===== config.mk =====
export PLATFORM = ihp-sg13g2
export DESIGN_NAME = bin2gc_flat
export DESIGN_NICKNAME = d
export VERILOG_FILES = /design/src/rtl/bin2gc_pkg.sv /design/src/rtl/bin2gc_if.sv /design/src/rtl/bin2gray_conv.sv /design/src/rtl/bin2gc.sv /design/src/flat_wrapper.sv
export SDC_FILE = /design/constraint.sdc
export NUM_CORES = 1
export LEC_CHECK = 0
export BUFFER_PORTS_ARGS = -buffer_cell sg13g2_buf_4
export CAP_MARGIN = 20
export CORE_AREA = 35 35 98 101
export DETAILED_ROUTE_END_ITERATION = 16
export DIE_AREA = 0 0 133 136
export PLACE_DENSITY = 0.41
export SLEW_MARGIN = 20
export SYNTH_ARGS = -nofsm -noshare
export SYNTH_HDL_FRONTEND = slang
export SYNTH_SLANG_ARGS = --single-unit

===== constraint.sdc =====
create_clock -name clk -period 0.8 [get_ports clk]
set_input_delay 0.16 -clock clk [delete_from_list [all_inputs] [get_ports clk]]
set_output_delay 0.16 -clock clk [all_outputs]
set_load 0.05 [all_outputs]

===== src/rtl/bin2gc_pkg.sv =====
// Shared constants and the binary-to-Gray helper for the bin2gc counter.
// Optional feature macro used by this slice: BIN2GC_WRAP_FLAG_EN.
package bin2gc_pkg;

    localparam int BIN2GC_DEFAULT_WIDTH = 4;

    // Width argument masks off bits above the counter width.
    function automatic logic [31:0] bin_to_gray(input logic [31:0] value, input int unsigned width);
        logic [31:0] mask_v;
        mask_v = (width >= 32) ? 32'hFFFF_FFFF : ((32'd1 << width) - 32'd1);
        return (value ^ (value >> 1)) & mask_v;
    endfunction

endpackage


===== src/rtl/bin2gc_if.sv =====
// Enable/Gray-count bundle between the counter and its consumer.
// With BIN2GC_WRAP_FLAG_EN defined the bundle also carries the wrap pulse.
interface bin2gc_if
    import bin2gc_pkg::*;
#(
    parameter int WIDTH = BIN2GC_DEFAULT_WIDTH
);

    logic             en;
    logic [WIDTH-1:0] gray;
`ifdef BIN2GC_WRAP_FLAG_EN
    logic             wrap;

    modport master (output en, input gray, input wrap);
    modport slave  (input en, output gray, output wrap);
`else
    modport master (output en, input gray);
    modport slave  (input en, output gray);
`endif

endinterface


===== src/rtl/bin2gray_conv.sv =====
// Purely combinational WIDTH-bit binary-to-Gray converter.
module bin2gray_conv
    import bin2gc_pkg::*;
#(
    parameter int WIDTH = BIN2GC_DEFAULT_WIDTH
) (
    input  logic [WIDTH-1:0] bin,
    output logic [WIDTH-1:0] gray
);

    // Convert through the shared package helper so all users agree on encoding.
    always_comb begin
        gray = WIDTH'(bin_to_gray(32'(bin), WIDTH));
    end

endmodule


===== src/rtl/bin2gc.sv =====
// Free-running Gray-code counter with enable; gray is taken straight from a register.
// Define BIN2GC_WRAP_FLAG_EN to add a registered one-cycle wrap pulse.
module bin2gc
    import bin2gc_pkg::*;
#(
    parameter int WIDTH = BIN2GC_DEFAULT_WIDTH
) (
    input  logic     clk,
    input  logic     rst_,
    bin2gc_if.slave  bus
);

    logic [WIDTH-1:0] bin_q;
    logic [WIDTH-1:0] gray_q;
    logic [WIDTH-1:0] bin_n_s;
    logic [WIDTH-1:0] gray_n_s;

    // Next binary value; the add wraps naturally modulo 2^WIDTH.
    always_comb begin
        bin_n_s = bin_q + {{(WIDTH-1){1'b0}}, 1'b1};
    end

    bin2gray_conv #(
        .WIDTH (WIDTH)
    ) u_conv (
        .bin  (bin_n_s),
        .gray (gray_n_s)
    );

    // Counter and Gray output registers; reset wins over enable.
    always_ff @(posedge clk) begin
        if (rst_) begin
            bin_q  <= {WIDTH{1'b0}};
            gray_q <= {WIDTH{1'b0}};
        end else if (bus.en) begin
            bin_q  <= bin_n_s;
            gray_q <= gray_n_s;
        end else begin
            bin_q  <= bin_q;
            gray_q <= gray_q;
        end
    end

    assign bus.gray = gray_q;

`ifdef BIN2GC_WRAP_FLAG_EN
    logic wrap_q;

    // Pulse for one cycle after an enabled step out of the all-ones count.
    always_ff @(posedge clk) begin
        if (rst_) begin
            wrap_q <= 1'b0;
        end else begin
            wrap_q <= bus.en && (&bin_q);
        end
    end

    assign bus.wrap = wrap_q;
`endif

endmodule


===== src/flat_wrapper.sv =====
// flat-port wrapper written by rule: the top's interface ports become plain ports
module bin2gc_flat import bin2gc_pkg::*;
#(
    parameter int WIDTH = BIN2GC_DEFAULT_WIDTH
)
  (clk, rst_, bus_en, bus_gray);
  bin2gc_if #(.WIDTH(WIDTH)) bus_i ();
  input  logic clk;
  input  logic rst_;
  input wire logic [$bits(bus_i.en)-1:0] bus_en;
  output wire logic [$bits(bus_i.gray)-1:0] bus_gray;
  assign bus_i.en = bus_en;
  assign bus_gray = bus_i.gray;
  bin2gc #(.WIDTH(WIDTH)) u_core (.clk(clk), .rst_(rst_), .bus(bus_i));
endmodule

# == Word level (Yosys, flattened, before mapping) ==
# Cells that the tools add are included.
# totals
regBits,8
input_bits,3
# classes
n_addsub,1
n_bitwise,1
# ops
cell,n
"4-bit by 1-bit adder with 4-bit output, second input constant",1
4-bit by 3-bit XOR with 4-bit output,1

# == Longest topological paths before layout ==
# Gate-level depths: netlist (run 1).
# depth
depth_word,2
ltp_mapped,3
ltp_nobuf,3

# == Modules after synthesis ==
# Synthesis (run 1) repeated with hierarchy kept, for this count alone.
# hier_totals
cells_unflattened,44
area_unflattened_um2,763.9
# modules_own_cells
module,instances,cells_per_inst,area_per_inst_um2
bin2gc,1,40,713.1
bin2gray_conv,1,4,50.8

# == Least setup slack after synthesis (run 1) ==
# Ideal clock, no wire load.
# synth_timing
path_type,flip-flop to flip-flop
start,reg u_core.bin_q[1]
end,"reg u_core.gray_q[3], in the netlist u_core.bus.gray[3]"
arrival_time_ps,520
t_required_ps,679
setup_slack_ps,159
path_stages_with_launch,4
n_path_buf,0
synth_period_minus_slack_ps,641
cell_sequence,dfrbpq_1 -> nand4_1 -> xor2_1 -> nor2_1
# synth_between
elab_chain_cells,2
# synth_rtl
element,line,source
"start, declared",bin2gc.sv:13,logic [WIDTH-1:0] bin_q;
"start signal, assigned",bin2gc.sv:33,bin_q <= {WIDTH{1'b0}};
"start signal, assigned",bin2gc.sv:36,bin_q <= bin_n_s;
"start signal, assigned",bin2gc.sv:39,bin_q <= bin_q;
4-bit by 1-bit adder with 4-bit output,bin2gc.sv:20,"bin_n_s = bin_q + {{(WIDTH-1){1'b0}}, 1'b1};"
4-bit by 3-bit XOR with 4-bit output,bin2gc_pkg.sv:11,return (value ^ (value >> 1)) & mask_v;
"end signal, assigned",bin2gc.sv:34,gray_q <= {WIDTH{1'b0}};
"end signal, assigned",bin2gc.sv:37,gray_q <= gray_n_s;
"end signal, assigned",bin2gc.sv:40,gray_q <= gray_q;
"end, declared",bin2gc.sv:14,logic [WIDTH-1:0] gray_q;
# No other way between the ends.
# A chain may end at the register's enable or synchronous reset.

# == Worst setup path in the final report (run 1) ==
# Ends and elaborated chain as after synthesis.

==> results of run 1 <==
-- cell families (layout without fill, tap and decap cells) --
logic type	Yosys count	after routing	share of synthesized area
and+or+nand+nor	16	16	0.241
DFF	7	7	0.563
AOI/OAI and AO/OA	4	4	0.0595
xor gates and xnor gates	4	4	0.0952
buffers and inverters	3	12	0.0298
other	1	7	0.0119
-- flip-flops by register name, summed over array words and instances (netlist names) --
name,cells
u_core.bin_q,3
u_core.bus.gray,4
-- cell usage after synthesis --
master    count  share of area
dfrbpq_1      7           0.56
buf_1         1          0.012
nor2_1        4          0.048
inv_1         2          0.018
nand3_1       4          0.060
a21oi_1       3          0.045
nand2_1       3          0.036
nand2b_1      1          0.015
o21ai_1       1          0.015
tiehi         1          0.012
or4_1         1          0.024
xnor2_1       1          0.024
or3_2         1          0.024
xor2_1        3          0.071
nand4_1       2          0.036
-- layout make-up --
cell class              instances  area [µm²]  share of cell area
multi-input cells              24         241               0.315
clock inverters                 1        5.44             0.00711
tie cells                       7        50.8              0.0664
flip-flops and latches          7         343               0.448
inverters                       2        10.9              0.0142
repair buffers                  6        87.1               0.114
clock buffers                   3        27.2              0.0355
-- per-layer routing --
metal	vias up	routed length (µm)	share of wire
Metal3	2	570	0.54
Metal2	106	478	0.45
Metal5	-	0	0
Metal4	0	8	0.0076
Metal1	147	-	-
-- stage by stage --
stage	total power (µW)	instances
2_1_floorplan	554	41
3_3_place_gp	583	46
3_5_place_dp	583	46
4_1_cts	743	50
5_1_grt	764	50
6_report	733	50
-- power groups by stage --
stage	registers (µW)	logic, µW	clock network (µW)
after floorplan	526	28.5	0
after global placement	514	69.4	0
after detailed placement	515	68.1	0
after CTS	508	68.6	166
after global routing	510	74.1	180
final	509	67.0	157
-- worst paths after layout --
check	startpoint	end	slack, ns	depth (start not counted)
min reg2reg	u_core.bus.gray[0]$_SDFFE_PP0P_	u_core.bus.gray[0]$_SDFFE_PP0P_	0.31	2
min	rst_	u_core.bus.gray[1]$_SDFFE_PP0P_	0.16	2
max	u_core.bin_q[1]$_SDFFE_PP0P_	u_core.bus.gray[3]$_SDFFE_PP0P_	0.08	3
max reg2reg	u_core.bin_q[1]$_SDFFE_PP0P_	u_core.bus.gray[3]$_SDFFE_PP0P_	0.08	3
==> flow_summary.ini, run 1 <==
[finish]
syn_to_final_growth_pct = 25.6
fin_area_um2 = 766
layout-drive-gt1-share = 0.200
layout_common_cells = 7 x dfrbpq_1, 7 x tiehi, 6 x buf_4
n_fill_cell = 288
num_antenna_cells = 0
fin_util = 0.201
nets = 54

[timing]
slew_violations = 0
hold_viol_final = 0
fin_skew_ns = 0.00245
setup_viol = 0
setup_slack_ns = 0.0828
post-route-period-util = 0.896
rsz0062_at_grt = no
fin_crit_ns = 0.717
drv_fanout = 0
hold_ws_ns = 0.164
setup_tns_ns = 0
fmax_mhz = 1390
slew_headroom = 0.946
tightest_slew_ns = 0.135

[clocking]
cts_sinks = 7
cts_buffer_depth = 2
cts-root-buf = buf_2
clk_pin_slew_ns = 0.05
tritoncts = done
cts_resized = 0
postCtsSetupBuffers = 0
cts_hold_buf = 0
insertion_delay_ns = 0.15
cts_buffers = 3
cts.htree.levels = 1

[power]
intPower_uw = 602
clockPowerShare = 0.214
p_leak_uw = 0.189
p_per_area_mw_per_mm2 = 957
ir_worst_vdd_mv = 4.73
p_sw_frac = 0.178
seqPwrFrac = 0.694
p_comb_frac = 0.091
p_sw_uw = 130

[die]
coreArea_mm2 = 0.00380
row_count = 16
io_pins = 7
die_h_um = 136
start_util = 0.160
die_w_um = 133
dieArea_mm2 = 0.0181
taps = 0

[logic_synthesis]
ys_warn_count = 1
avgSynthCellArea_um2 = 17.4
synth_area_um2 = 610
yosysSeqAreaShare = 0.563
synth_cell_types = 15
syn_inst = 35
ys_seq_elements = 7

[grt]
grt_antenna_before_repair = 0
top_usage_layer = Metal3
grtUsageTotal = 0.00952
gr-usage-metal4 = 0
grt_start_max_net_pins = 9
grt_pass1_wl_um = 1650
gr-usage-metal3 = 0.0207
grtUsagemetal2 = 0.0167
grt_pass1_vias = 290
gr-total-overflow = 0

[drt]
postRouteAntennaNets = 0
drc = 0
viasPerCell = 5.10
drtIter0Drc = 2
finalWirelength_um = 1060
first_pass_iters = 2
vias = 255
wl_per_cell_um = 21.1

[worst_setup_path]
critical_path_buf_inv_count = 0
worstPathArrival_ns = 0.75
crit_family = flip-flops
cp-start-kind = flop
crit_required_ns = 0.83
cp_slowest_cell = dfrbpq_1
worstSetupEndpointType = flop
slowest_delay_ns = 0.26
path_cells = nand4_1 > xor2_1 > nor2_1
path_max_fanout = 7
critPathKind = flop to flop

[flow_run]
max_cap_violations = 0

[hold_path]
min_path_type = input port to flop

[placed_design]
io_buffers = 6
dpl_cell_area_um2 = 733
hpwl_um = 805
place_ws_ns = 0.103
place.gp.congestion = 0.459

[run_status]
status = finished, final reports clean
Power figures use the tool's default switching activity.
==> run 2: changes to the inputs <==
- PLACE_DENSITY: 0.41 -> 0.45
- SYNTH_HIERARCHICAL: default -> 1
==> run 2 against run 1 <==
  * The flow now finishes with violations (negative setup slack)
  * Critical path depth is 2 higher
  * Total power is 16% higher
  * Maximum frequency is 13% lower
  * Sequential power is 14% higher
  * Combinational power is 64% higher
  * Sequential share of layout area is 2.8 points lower
  * Worst hold slack better by 0.00078 ns
  * First-iteration DRC count stayed put
  * Final cell count is 28% higher
==> flow_summary.ini, run 2 <==
[worst_setup_path]
critical_path_buf_inv_count = 0
worstSetupEndpointType = flop
path_cells = nand3_1 > xnor2_1 > xor2_1 > nand2_1 > a21oi_1
slowest_delay_ns = 0.21
cp-start-kind = flop
worstPathArrival_ns = 0.85
critPathKind = flop to flop
crit_family = XOR/XNOR gates
crit_required_ns = 0.83
path_max_fanout = 4
cp_slowest_cell = dfrbpq_2

[drt]
viasPerCell = 4.66
metal4_length_um = 0
wl_per_cell_um = 18.1
finalWirelength_um = 1160
drtIter0Drc = 2
dr_wl_metal3_um = 622
drc = 0
vias = 298
postRouteAntennaNets = 0
detail_route.wirelength.metal2_um = 538
first_pass_iters = 2

[logic_synthesis]
ys_seq_elements = 8
synth-main-ff-cell = dfrbpq_1
ys_warn_count = 5
syn_inst = 44
ys_top_cells_by_count = 8 x dfrbpq_1, 7 x xor2_1, 6 x nand2_1
synth_area_um2 = 764
synth_cell_types = 14
synthTopCellsByArea = dfrbpq_1 51%, xor2_1 13%, nand2_1 5.7%, xnor2_1 5.7%, a21oi_1 4.8%
yosysMostFrequentCell = dfrbpq_1
yosys.area.top_type = dfrbpq_1
yosysSeqAreaShare = 0.513
yosys.area.top_type_share = 0.513
avgSynthCellArea_um2 = 17.4

[finish]
nets = 69
num_antenna_cells = 0
layout_common_cells = 8 x tiehi, 7 x xor2_1, 6 x buf_4, 6 x nand2_1, 6 x buf_1
multiInputGateArea_um2 = 319
layout-drive-gt1-share = 0.203
regArea_um2 = 397
layout_commonest_cell = tiehi
syn_to_final_growth_pct = 24.0
n_fill_cell = 279

[flow_run]
max_cap_violations = 0

[timing]
rsz0062_at_grt = yes
hold_viol_final = 0
fmax_mhz = 1210
post-route-period-util = 1.03
drv_fanout = 0
fin_crit_ns = 0.824
setup_slack_ns = -0.0244
fin_skew_ns = 0.00377
setup_tns_ns = -0.0434
tightest_slew_ns = 0.134
setup_viol = 2
slew_violations = 0
slew_headroom = 0.947

[die]
io_pins = 7
row_count = 16
coreArea_mm2 = 0.00380
die_h_um = 136
dieArea_mm2 = 0.0181
die_w_um = 133
start_util = 0.201
taps = 0

[grt]
gr-total-overflow = 0
grt_pass1_vias = 307
grtUsageTotal = 0.00952
grt_pass1_wl_um = 1770
grt_start_max_net_pins = 9
grt_antenna_before_repair = 0

[run_status]
status = complete, but fails checks
violations = negative setup slack

[hold_path]
min_path_type = input port to flop

[placed_design]
hpwl_um = 902
place_ws_ns = -0.0349
io_buffers = 6
place.gp.congestion = 0.469

[power]
ir_worst_vdd_mv = 3.23
p_leak_uw = 0.180
power_uw = 849
p_per_area_mw_per_mm2 = 896

[clocking]
cts-root-buf = buf_2
cts.htree.levels = 1
insertion_delay_ns = 0.15
cts_buffers = 3
cts_sinks = 8
tritoncts = done
cts_buffer_depth = 2
clk_pin_slew_ns = 0.05
==> run 2: changes by cell type in the layout (fill, tap and decap cells not counted), moves of 2 or more <==
| cell | before | now |
|---|---|---|
| xnor2_1 | 1 | 3 |
| nand2_1 | 3 | 6 |
| buf_1 | 0 | 6 |
| nand2b_1 | 1 | 4 |
| dfrbpq_2 | 0 | 3 |
| dfrbpq_1 | 7 | 5 |
| nand3_1 | 4 | 2 |
| xor2_1 | 3 | 7 |
| inv_1 | 3 | 1 |
==> run 2: layer usage <==
| layer | vias up | share of wire | track usage |
|---|---|---|---|
| Metal1 | 175 | - | - |
| Metal2 | 123 | 0.46 | 0.0172 |
| Metal3 | 0 | 0.54 | 0.0203 |
| Metal4 | 0 | 0 | 0 |
| Metal5 | - | 0 | 0 |
==> run 2: worst paths after layout <==
check                                        from                         endpoint  slack, ns  depth (start not counted)
setup / recovery     u_core/bin_q[1]$_SDFFE_PP0P_  u_core/bus.gray[2]$_SDFFE_PP0P_      -0.02                          5
hold / removal                               rst_  u_core/bus.gray[0]$_SDFFE_PP0P_       0.17                          2
hold reg to reg   u_core/bus.gray[1]$_SDFFE_PP0P_  u_core/bus.gray[1]$_SDFFE_PP0P_       0.30                          2
setup reg to reg     u_core/bin_q[1]$_SDFFE_PP0P_  u_core/bus.gray[2]$_SDFFE_PP0P_      -0.02                          5
==> run 2: cell type report <==
cell class              instances  area share
clock buffers                   3      0.0287
inverters                       1     0.00575
multi-input cells              31       0.337
flip-flops and latches          8       0.420
tie cells                       8      0.0613
repair buffers                 13       0.148
==> run 2: timing repair <==
item                                    4_1_cts  5_1_grt
pin swaps                                     2        3
endpoints found under the setup margin        5        5
resized for setup                             3        1
setup buffers                                 0        1
hold buffers                                  0        0
==> run 2: worst reg2reg max path: stages (launching register included) <==
cell and delay [ns]:
dfrbpq_2 0.21, nand3_1 0.10, xnor2_1 0.12, xor2_1 0.13
nand2_1 0.06, a21oi_1 0.07
==> run 2: cell families (layout without fill, tap and decap cells) <==
| family | Yosys count | after routing | share of synthesized area |
|---|---|---|---|
| buf+inv | 4 | 17 | 0.0594 |
| flops | 8 | 8 | 0.513 |
| xor+xnor | 10 | 10 | 0.190 |
| other cells | 1 | 8 | 0.00950 |
| compound gates | 4 | 4 | 0.0475 |
| simple gates | 17 | 17 | 0.181 |
==> run 2: metrics by stage <==
step	instances	hold slack (ns)	util	area (µm²)
final	64	0.165	0.249	947
after global routing	64	0.162	0.249	947
after CTS	63	0.165	0.247	938
after detailed placement	60	0.295	0.238	905
after global placement	60	0.293	0.238	905
after floorplan	51	0.213	-	815
==> run 2: power by group <==
part	switching [µW]	total [µW]	internal, µW
logic	60.0	110	49.7
registers	10.6	580	569
clock network	84.6	159	74.1
==> run 3: changes to the inputs <==
- GPL_ROUTABILITY_DRIVEN: default -> 0
- GPL_TIMING_DRIVEN: default -> 0
- clock period: 0.8 -> 1 ns (I/O delays scaled with it)
==> run 3 against run 2 <==
  * The flow now finishes without violations
  * Flip-flop and latch count did not move
  * First-iteration DRC count down 100%
  * Critical path depth unchanged
  * Cell area down 1.1%
  * Count of clock-buffer cells in the layout stayed put
  * Sequential power shrank 21%
  * Largest power group unchanged
  * Highest routed layer unchanged
==> flow_summary.ini, run 3 (same netlist as run 2, synthesis figures left out) <==
[run_status]
status = finished, final reports clean

[clocking]
insertion_delay_ns = 0.15
cts_buffer_depth = 2
tritoncts = done
cts_sinks = 8
clk_pin_slew_ns = 0.05
cts-root-buf = buf_2
postCtsSetupBuffers = 0
cts_buffers = 3
cts_resized = 0
cts.htree.levels = 1
cts_hold_buf = 0

[power]
power_uw = 681
p_leak_uw = 0.180
p_per_area_mw_per_mm2 = 728
clockPowerShare = 0.188
seqPwrFrac = 0.677
ir_worst_vdd_mv = 3.02
p_comb_frac = 0.135
intPower_uw = 556
p_sw_uw = 125
p_sw_frac = 0.183

[drt]
first_pass_iters = 1
drc = 0
vias = 282
finalWirelength_um = 1160
postRouteAntennaNets = 0
wl_per_cell_um = 19.0
drtIter0Drc = 0
viasPerCell = 4.62

[finish]
layout_common_cells = 8 x dfrbpq_1, 8 x tiehi, 7 x xor2_1
num_antenna_cells = 0
layout-drive-gt1-share = 0.180
nets = 66
syn_to_final_growth_pct = 22.6
n_fill_cell = 279

[worst_setup_path]
timing.rr.start = u_core/bin_q[1]$_SDFFE_PP0P_
critPathKind = flop to flop
path_max_fanout = 6
rr_worst_depth = 5
worstSetupEndpointType = flop
worstPathArrival_ns = 0.90
cp-start-kind = flop
cp-startpoint = u_core/bin_q[1]$_SDFFE_PP0P_
crit_required_ns = 1.03

[die]
taps = 0
io_pins = 7
die_w_um = 133
start_util = 0.201
die_h_um = 136
dieArea_mm2 = 0.0181
coreArea_mm2 = 0.00380
row_count = 16

[hold_path]
min_path_type = input port to flop
worstHoldPathCells = 2
min_from = rst_

[flow_run]
max_cap_violations = 0

[timing]
fin_crit_ns = 0.875
post-route-period-util = 0.875
drv_fanout = 0
tightest_slew_ns = 0.140
hold_viol_final = 0
slew_violations = 0
fin_skew_ns = 0.000851
setup_tns_ns = 0
fmax_mhz = 1140
setup_viol = 0
slew_headroom = 0.944
rsz0062_at_grt = no

[placed_design]
io_buffers = 6

[grt]
grt_start_max_net_pins = 9
grt_pass1_vias = 293
grt_pass1_wl_um = 1750
grt_antenna_before_repair = 0
grtUsageTotal = 0.00952
gr-total-overflow = 0
-- run 3: changes by cell type in the layout (fill, tap and decap cells not counted) --
cell / delta
buf_1: -4
buf_8: +1
dfrbpq_1: +3
dfrbpq_2: -3
-- run 3: final timing paths --
kind | slack [ns] | to
max | 0.13 | u_core/bus.gray[2]$_SDFFE_PP0P_
min | 0.21 | u_core/bus.gray[1]$_SDFFE_PP0P_
max reg2reg | 0.13 | u_core/bus.gray[2]$_SDFFE_PP0P_
min reg2reg | 0.31 | u_core/bus.gray[1]$_SDFFE_PP0P_
-- run 3: area by class of cell --
cell class | count | area [µm²] | area share
Sequential cell | 8 | 392 | 0.419
Multi-Input combinational cell | 31 | 319 | 0.341
Buffer | 3 | 39.9 | 0.0426
Timing Repair Buffer | 7 | 94.3 | 0.101
Inverter | 1 | 5.44 | 0.00581
Tie cell | 8 | 58.1 | 0.0620
Clock buffer | 3 | 27.2 | 0.0291
-- run 3: through the flow --
| step | std cells | hold slack, ns | setup WS, ns | utilization | instance area, µm² |
|---|---|---|---|---|---|
| 2_1_floorplan | 51 | 0.253 | 0.204 | - | 815 |
| 3_3_place_gp | 57 | 0.293 | 0.138 | 0.237 | 902 |
| 3_5_place_dp | 58 | 0.296 | 0.109 | 0.239 | 909 |
| 4_1_cts | 61 | 0.201 | 0.111 | 0.246 | 936 |
| 5_1_grt | 61 | 0.203 | 0.0299 | 0.246 | 936 |
| 6_report | 61 | 0.207 | 0.125 | 0.246 | 936 |
-- run 3: metal layers --
layer   track usage  up-vias  wire length, µm
Metal5            0        -                0
Metal2       0.0200      112              578
Metal4            0        0                0
Metal1            -      170                -
Metal3       0.0182        0              581
-- run 3: critical path, stage by stage, from the launching register on --
cell	delay, ns
dfrbpq_1	0.25
nand3_1	0.12
xnor2_1	0.12
xor2_1	0.13
nand2_1	0.06
a21oi_1	0.07
-- run 3: power by group through the flow --
stage | Sequential (µW) | Combinational, µW | Clock, µW
final | 461 | 91.9 | 128
after global routing | 461 | 101 | 149
after CTS | 461 | 93.7 | 141
after detailed placement | 468 | 93.3 | 0
after global placement | 468 | 92.8 | 0
after floorplan | 481 | 52.1 | 0
